==> config.mk <==
export PLATFORM = ihp-sg13g2
export DESIGN_NAME = nor_slice_exerciser
export DESIGN_NICKNAME = d
export VERILOG_FILES = /design/src/rtl/alu_test_pkg.sv /design/src/rtl/nor_golden.sv /design/src/rtl/nor_slice_exerciser.sv
export SDC_FILE = /design/constraint.sdc
export NUM_CORES = 1
export LEC_CHECK = 0
export BUFFER_PORTS_ARGS = -buffer_cell sg13g2_buf_2
export CORE_MARGIN = 20
export CORE_UTILIZATION = 50
export CTS_CLUSTER_SIZE = 7
export DETAILED_ROUTE_END_ITERATION = 12
export PLACE_DENSITY_LB_ADDON = 0.3
export SYNTH_ARGS = -nofsm -noshare
export SYNTH_HDL_FRONTEND = slang
export SYNTH_SLANG_ARGS = --single-unit
==> constraint.sdc <==
create_clock -name clk -period 1.16 [get_ports clk]
set_input_delay 0.116 -clock clk [delete_from_list [all_inputs] [get_ports clk]]
set_output_delay 0.116 -clock clk [all_outputs]
set_load 0.1 [all_outputs]
==> src/rtl/alu_test_pkg.sv <==
// Shared definitions for the bitwise ALU slice self-test engines.
package alu_test_pkg;
  localparam int DEF_WIDTH = 4;

  typedef enum logic [1:0] {
    ST_IDLE   = 2'd0,
    ST_SETTLE = 2'd1,
    ST_SAMPLE = 2'd2,
    ST_DONE   = 2'd3
  } state_t;
endpackage

==> src/rtl/nor_golden.sv <==
// Reference model for a NOR slice; swap for AND/OR/XOR variants per slice op.
module nor_golden #(
  parameter int WIDTH = 4
) (
  input  logic [WIDTH-1:0] a,
  input  logic [WIDTH-1:0] b,
  output logic [WIDTH-1:0] expected
);
  assign expected = ~(a | b);
endmodule

==> src/rtl/nor_slice_exerciser.sv <==
// Exhaustive operand sweep for a NOR slice: drives every {a,b}, waits, samples n,
// and records error count, failing bit lanes and the first failing operand pair.
module nor_slice_exerciser
  import alu_test_pkg::*;
#(
  parameter int WIDTH         = DEF_WIDTH,
  parameter int SETTLE_CYCLES = 2
) (
  input  logic               clk,
  input  logic               rst,
  input  logic               start,
  output logic [WIDTH-1:0]   a,
  output logic [WIDTH-1:0]   b,
  input  logic [WIDTH-1:0]   n,
  output logic               busy,
  output logic               done,
  output logic               pass,
  output logic [2*WIDTH:0]   err_count,
  output logic [WIDTH-1:0]   fail_bits,
  output logic [WIDTH-1:0]   first_a,
  output logic [WIDTH-1:0]   first_b,
  output logic               first_vld
);
  localparam int VW = 2 * WIDTH;
  localparam int CW = $clog2(SETTLE_CYCLES + 2);
  localparam logic [CW-1:0] SETTLE_LD = CW'(SETTLE_CYCLES);
  // With no settle time every vector is sampled back to back.
  localparam state_t RUN_ST = (SETTLE_CYCLES == 0) ? ST_SAMPLE : ST_SETTLE;

  state_t           state, state_nx;
  logic [VW-1:0]    vec;
  logic [CW-1:0]    settle_cnt;
  logic [WIDTH-1:0] expected;
  logic [WIDTH-1:0] diff;
  logic             last_vec;

  assign a        = vec[VW-1:WIDTH];
  assign b        = vec[WIDTH-1:0];
  assign busy     = (state == ST_SETTLE) || (state == ST_SAMPLE);
  assign done     = (state == ST_DONE);
  assign diff     = n ^ expected;
  assign last_vec = &vec;

  nor_golden #(.WIDTH(WIDTH)) u_golden (
    .a        (a),
    .b        (b),
    .expected (expected)
  );

  always_ff @(posedge clk) begin
    if (rst) state <= ST_IDLE;
    else     state <= state_nx;
  end

  always_comb begin
    state_nx = state;
    case (state)
      ST_IDLE, ST_DONE: if (start) state_nx = RUN_ST;
      ST_SETTLE:        if (settle_cnt == CW'(1)) state_nx = ST_SAMPLE;
      ST_SAMPLE:        state_nx = last_vec ? ST_DONE : RUN_ST;
      default:          state_nx = ST_IDLE;
    endcase
  end

  always_ff @(posedge clk) begin
    if (rst) begin
      vec        <= '0;
      settle_cnt <= '0;
      err_count  <= '0;
      fail_bits  <= '0;
      first_a    <= '0;
      first_b    <= '0;
      first_vld  <= 1'b0;
      pass       <= 1'b0;
    end else begin
      case (state)
        ST_IDLE, ST_DONE: begin
          if (start) begin
            vec        <= '0;
            settle_cnt <= SETTLE_LD;
            err_count  <= '0;
            fail_bits  <= '0;
            first_a    <= '0;
            first_b    <= '0;
            first_vld  <= 1'b0;
            pass       <= 1'b0;
          end
        end
        ST_SETTLE: settle_cnt <= settle_cnt - CW'(1);
        ST_SAMPLE: begin
          if (diff != '0) begin
            err_count <= err_count + (VW+1)'(1);
            fail_bits <= fail_bits | diff;
            if (!first_vld) begin
              first_a   <= a;
              first_b   <= b;
              first_vld <= 1'b1;
            end
          end
          // pass must include the final vector's outcome, not just the running count.
          if (last_vec) begin
            pass <= (err_count == '0) && (diff == '0);
          end else begin
            vec        <= vec + VW'(1);
            settle_cnt <= SETTLE_LD;
          end
        end
        default: ;
      endcase
    end
  end
endmodule

==> results of run 1 <==
## worst max-delay path: stages (launching register included)
cell and delay [ns]:
dfrbpq_2 0.20, o21ai_1 0.13, and4_2 0.25, nand3_1 0.10, a21oi_2 0.18, a21o_1 0.15
## power by group
part | total (W) | internal [W] | switching, W
clock | 0.000608 | 0.000316 | 0.000291
sequential | 0.00168 | 0.00166 | 0.0000159
combinational | 0.000271 | 0.0000828 | 0.000188
total | 0.00256 | 0.00206 | 0.000496
## final cells by class
class / instances / area, µm²
clock inverters: 5 / 27.2
clock buffers: 11 / 145
inverters: 14 / 76.2
repair buffers: 68 / 611
multi-input cells: 155 / 1570
fillers: 330 / 2130
tie cells: 35 / 254
flip-flops and latches: 35 / 1740
## per-stage QoR
step	total power [W]	setup TNS [ns]
after global routing	0.00264	-0.165
final	0.00256	0
after floorplan	0.00188	-0.126
after CTS	0.00256	0
after global placement	0.00195	0
after detailed placement	0.00195	0
## routing by layer
metal	GRT usage (%)	wire [µm]	share of wire, %	vias up
Metal3	9.58	2990	43	28
Metal2	16.4	3740	54	777
Metal1	-	-	-	952
Metal4	0	186	2.7	0
Metal5	0	0	0	-
## timing repair
action,CTS,global route
gates resized for setup,1,6
pin swaps,0,13
setup buffers,0,5
endpoints found under the setup margin,1,23
hold buffers,0,0
## cell usage after synthesis (3+ instances only)
master	count
nand2_1	11
or3_1	4
o21ai_1	14
a21oi_1	21
a21o_1	14
dfrbpq_1	35
buf_1	4
nor2_1	22
nand2b_1	5
nand4_1	5
a221oi_1	3
and2_1	7
and4_2	3
nor3_1	10
xnor2_1	3
inv_1	14
nand3_1	12
## sequential cells by signal (all words and copies together), names as in the netlist
| name | cells |
|---|---|
| vec | 8 |
| first_vld | 1 |
| err_count | 9 |
| state | 2 |
| fail_bits | 4 |
| first_b | 4 |
| first_a | 4 |
| settle_cnt | 2 |
| pass | 1 |
## worst max-delay path by stage
stage | startpoint | end | slack, ns
after floorplan | vec[4] | first_a[0] | -0.01
after global placement | state[0] | pass | 0.04
after detailed placement | state[0] | pass | 0.03
after CTS | state[0] | pass | 0.01
after global routing | vec[4] | first_b[0] | -0.03
final | vec[4] | first_b[0] | 0.02
## logic make-up (layout without fill, tap and decap cells)
group	count (synthesis)	after routing	synth area share (%)
muxes	2	2	1.06
xor gates and xnor gates	4	4	1.69
buffers and inverters	22	98	4.71
other	1	35	0.212
DFF	35	35	50.0
AOI/OAI and AO/OA	56	56	17.3
and+or+nand+nor	93	93	25.0
==> run_results.csv, run 1 <==
group,metric,value,unit
outcome,outcome,"completed",
clock_tree,cts_tree,"built",
power_and_ir_drop,p_per_area,578,mW/mm²
synthesis,synth_ff_type,"dfrbpq_1",
floorplan,tap_cells,0,
layout,post-route-util,67.6,%
synthesis,synth_top_area_cell,"dfrbpq_1",
timing,slew-limit-headroom,91.1,%
floorplan,num_io_pins,40,
timing,drv_slew,0,
timing,post-route-period-util,98.1,%
global_route,first_global_vias,1756,
layout,layout_commonest_cell,"buf_2",
place,placed_area,0.00417,mm²
place,dp_slack,0.0306,ns
route,first_iter_violations,63,
synthesis,synthDominantCellAreaShare,50.0,%
synthesis,ys_ff_latch,35,
route,wl_per_cell,21.4,µm
floorplan,initial_utilization,52.3,%
route,avgViaCountPerCell,5.44,
clock_tree,path_clk_slew,0.04,ns
setup_path,worstSetupPathType,"reg -> reg",
floorplan,dieArea,0.0151,mm²
clock_tree,clk_latency,0.22,ns
timing,drv_fanout,0,
setup_path,end_kind,"flop",
synthesis,synth.avg_cell_area,16.1,µm²
layout,synthToLayoutAreaGrowth,29.1,%
setup_path,cp.required,1.26,ns
place,dp.cells,302,
setup_path,r2r-start,"vec[4]",
hold_path,whs_path_depth,2,
setup_path,r2r_cells,5,
layout,nets,325,
synthesis,synth.area.top_cells,"dfrbpq_1, a21oi_1, a21o_1",
flow_run,cap_viol_max_count,0,
floorplan,die_x,123,µm
place,io_buffers,39,
layout,fin_cells,323,
floorplan,die_h,123,µm
timing,max_freq,0.879,GHz
global_route,grt_antenna_before_repair,0,
synthesis,synthDistinctLibCells,35,
global_route,grt_max_degree,9,
clock_tree,htreeDepth,3,
clock_tree,numCtsBuffers,9,
route,drc,0,
timing,grt_setup_unrepaired,"true",
setup_path,r2r-end,"first_b[0]",
setup_path,start_kind,"flop",
route,drt_wl_total,6910,µm
route,via_count,1757,
synthesis,syn_inst,213,
synthesis,synth_warnings,1,
clock_tree,cts-root-buf,"buf_4",
timing,whs,0.0544,ns
floorplan,core-area,0.00655,mm²
floorplan,num_rows,21,
layout,diodes,0,
timing,period_needed,1.14,ns
clock_tree,cts.sinks,35,
synthesis,syn_area,0.00343,mm²
power_and_ir_drop,leakage,156,nW
place,hpwl,5480,µm
layout,drive_gt1_share,26.0,%
setup_path,cp_max_fo,8,
timing,finalWorstSetupSlack,0.0221,ns
timing,hold_viol,0,
global_route,grt_pass1_wl,10800,µm
layout,final_cell_mix,"buf_2, tiehi, buf_1",
clock_tree,ctsLongestPathBuffers,2,
hold_path,min_path_type,"in -> reg",
timing,setup_viol,0,
route,first_pass_iters,4,
setup_path,cp.arrival,1.24,ns
timing,finClkSkew,0.00682,ns
layout,fin_area,0.00443,mm²
setup_path,r2r_slack,0.02,ns
global_route,globalRoute.totalOverflow,0,
synthesis,ys_seq_area_share,50.0,%
power_and_ir_drop,irDropWorstVdd,5.39,mV
route,ant_nets,0,
hold_path,min_from,"rst",
timing,worst_pin_slew,0.222,ns
place,routabilityCongestion,0.525,
hold_path,worstHoldEndpoint,"pass",
global_route,grt_use_total,6.27,%
(Power assumes the default switching activity.)
==> inputs of run 2 (changes only) <==
--- a/config.mk
+++ b/config.mk
@@ -5,6 +5,7 @@
 export SDC_FILE = /design/constraint.sdc
 export NUM_CORES = 1
 export LEC_CHECK = 0
+export ABC_AREA = 1
 export BUFFER_PORTS_ARGS = -buffer_cell sg13g2_buf_2
 export CORE_MARGIN = 20
 export CORE_UTILIZATION = 50
==> run 2 against run 1 <==
  * Maximum frequency up 0.13%
  * Sequential share of layout area decreased by 1.4 points
  * Via count is 6.1% higher
  * Non-clock buffer count grew 20
  * First-iteration DRC count up 86%
  * Clock-buffer cell count shrank 1
  * Routed wire length increased by 3.3%
  * Flip-flop and latch count is the same
  * Synthesized cell count grew 8.9%
  * Cell count is 12% higher
  * Critical path type unchanged
  * Largest cell class unchanged
==> run_results.csv, run 2 <==
group,metric,value,unit
setup_path,cpPeakStageDelay,0.21,ns
synthesis,synth_warnings,1,
timing,post-route-period-util,98.0,%
place,hpwl,5300,µm
synthesis,synth_ff_type,"dfrbpq_1",
hold_path,worstHoldEndpoint,"state[0]",
timing,hold_viol,0,
clock_tree,ctsLongestPathBuffers,2,
layout,drive_gt1_share,28.4,%
synthesis,syn_area,0.00343,mm²
route,first_pass_iters,4,
power_and_ir_drop,p_comb_share,15.5,%
layout,final_cell_mix,"buf_1, buf_2, nand2_1",
setup_path,r2r-end,"err_count[8]",
synthesis,ys_seq_area_share,50.0,%
clock_tree,htreeDepth,3,
floorplan,die_x,123,µm
clock_tree,cts.sinks,35,
timing,worst_pin_slew,0.221,ns
route,wl_metal3,2880,µm
route,wl_per_cell,19.7,µm
layout,max_flop_register,"err_count",
hold_path,min_path_type,"in -> reg",
timing,slew-limit-headroom,91.2,%
route,drc,0,
flow_run,cap_viol_max_count,0,
clock_tree,path_clk_slew,0.04,ns
timing,drv_fanout,0,
power_and_ir_drop,p_switching,0.000616,W
synthesis,syn_inst,232,
timing,finClkSkew,0.00450,ns
synthesis,yosysMostFrequentCell,"nand2_1",
timing,setup_tns,0,ns
synthesis,synthTopCellsByCount,"nand2_1, dfrbpq_1, a21oi_1",
clock_tree,cts-root-buf,"buf_4",
setup_path,slowest_stage,"dfrbpq_2",
setup_path,crit_chain,"nand2_2 -> nor2b_2 -> nand3_1 -> nor2b_2 -> buf_1 -> nand3_1 -> nand2_1 -> nand3_1 -> nor2b_2",
hold_path,min_from,"rst",
setup_path,start_kind,"flop",
floorplan,num_rows,21,
power_and_ir_drop,sw_frac_of_total,22.6,%
power_and_ir_drop,irDropWorstVdd,5.05,mV
setup_path,crit_family,"simple AND/OR/NAND/NOR gates",
route,ant_nets,0,
setup_path,cp_max_fo,4,
timing,max_freq,0.880,GHz
setup_path,cp.required,1.28,ns
setup_path,end_kind,"flop",
floorplan,num_io_pins,40,
timing,setup_viol,0,
clock_tree,numCtsBuffers,9,
route,dr_wl_metal4,264,µm
global_route,globalRoute.totalOverflow,0,
synthesis,synthDominantCellAreaShare,50.0,%
place,dp.cells,316,
synthesis,synth_top_area_cell,"dfrbpq_1",
clock_tree,clk_latency,0.23,ns
route,first_iter_violations,117,
clock_tree,cts_tree,"built",
layout,layout_commonest_cell,"buf_1",
floorplan,dieArea,0.0151,mm²
setup_path,r2r_slack,0.02,ns
floorplan,core-area,0.00655,mm²
place,io_buffers,39,
route,wl_metal2,4000,µm
timing,drv_slew,0,
layout,diodes,0,
floorplan,die_h,123,µm
setup_path,r2r-start,"err_count[0]",
global_route,grt_antenna_before_repair,0,
synthesis,synthDistinctLibCells,26,
global_route,grt_max_degree,9,
setup_path,r2r_cells,9,
layout,fin_area,0.00458,mm²
power_and_ir_drop,p_per_area,595,mW/mm²
floorplan,initial_utilization,52.4,%
place,routabilityCongestion,0.503,
power_and_ir_drop,leakage,147,nW
place,placed_area,0.00414,mm²
global_route,grt_use_total,6.45,%
clock_tree,cts_hold_buf,0,
hold_path,whs_path_depth,2,
layout,fin_cells,363,
setup_path,worstSetupPathType,"reg -> reg",
setup_path,cp.arrival,1.25,ns
synthesis,ys_ff_latch,35,
timing,grt_setup_unrepaired,"true",
timing,period_needed,1.14,ns
global_route,first_global_vias,1773,
route,drt_wl_total,7140,µm
route,via_count,1865,
layout,synthToLayoutAreaGrowth,33.5,%
timing,finalWorstSetupSlack,0.0237,ns
setup_path,worst-path-buf-inv,1,
outcome,outcome,"completed",
layout,nets,366,
power_and_ir_drop,pwr-share-clk,21.7,%
power_and_ir_drop,sequentialPowerShare,62.8,%
place,dp_slack,0.0170,ns
global_route,grt_pass1_wl,10800,µm
synthesis,synth.area.top_cells,"dfrbpq_1, nand2_1, a21oi_1",
floorplan,tap_cells,0,
layout,largest_reg_flops,9,
layout,reg_top3,"err_count: 9 flops, vec: 8 flops",
layout,post-route-util,69.9,%
route,avgViaCountPerCell,5.14,
power_and_ir_drop,internal-power,0.00211,W
synthesis,synth.avg_cell_area,14.8,µm²
[run 2: metal layers]
metal | up-vias | track usage [%] | part of all wire [%]
Metal1 | 1006 | - | -
Metal2 | 812 | 16.8 | 56
Metal3 | 47 | 9.88 | 40
Metal4 | 0 | 0 | 3.7
Metal5 | - | 0 | 0
[run 2: what timing repair did]
action | CTS | global route
setup buffers | 3 | 29
resized for setup | 1 | 9
endpoints found under the hold margin | 0 | 0
setup endpoints to repair | 2 | 26
pin swaps | 1 | 13
[run 2: area by class of cell]
type / count / area, µm²
Fill cell: 333 / 1970
Sequential cell: 35 / 1740
Multi-Input combinational cell: 164 / 1540
Timing Repair Buffer: 88 / 733
Tie cell: 35 / 254
Inverter: 26 / 152
Clock buffer: 10 / 138
Clock inverter: 5 / 27.2
[run 2: through the flow]
stage,hold slack [ns],total power [W]
6_report,0.0237,0.00273
5_1_grt,0.0117,0.00284
4_1_cts,0.0161,0.00272
3_5_place_dp,0.259,0.00212
3_3_place_gp,0.257,0.00212
2_1_floorplan,0.246,0.00202
[run 2: worst max-delay path by stage]
stage	from	end	slack [ns]	cells past startpoint
final	err_count[0]	err_count[8]	0.02	9
after global routing	vec[0]	vec[3]	-0.06	11
after CTS	vec[1]	vec[3]	0.02	10
after detailed placement	vec[0]	vec[3]	0.02	10
after global placement	vec[1]	vec[3]	0.02	10
after floorplan	err_count[0]	err_count[8]	-0.04	10
[run 2: power groups by stage]
| stage | Combinational (W) | Sequential [W] | Clock (W) |
|---|---|---|---|
| final | 0.000422 | 0.00171 | 0.000593 |
| after global placement | 0.000384 | 0.00173 | 0 |
| after global routing | 0.000455 | 0.00171 | 0.000671 |
| after floorplan | 0.000207 | 0.00182 | 0 |
| after detailed placement | 0.000388 | 0.00173 | 0 |
| after CTS | 0.000395 | 0.00171 | 0.000615 |
[run 2: cell families after synthesis]
group                     count (synthesis)  synth area share (%)
and+or+nand+nor                         112                  28.7
AOI/OAI and AO/OA                        44                  11.8
DFF                                      35                  50.0
buffers and inverters                    32                  5.98
xor gates and xnor gates                  8                  3.38
other                                     1                 0.212
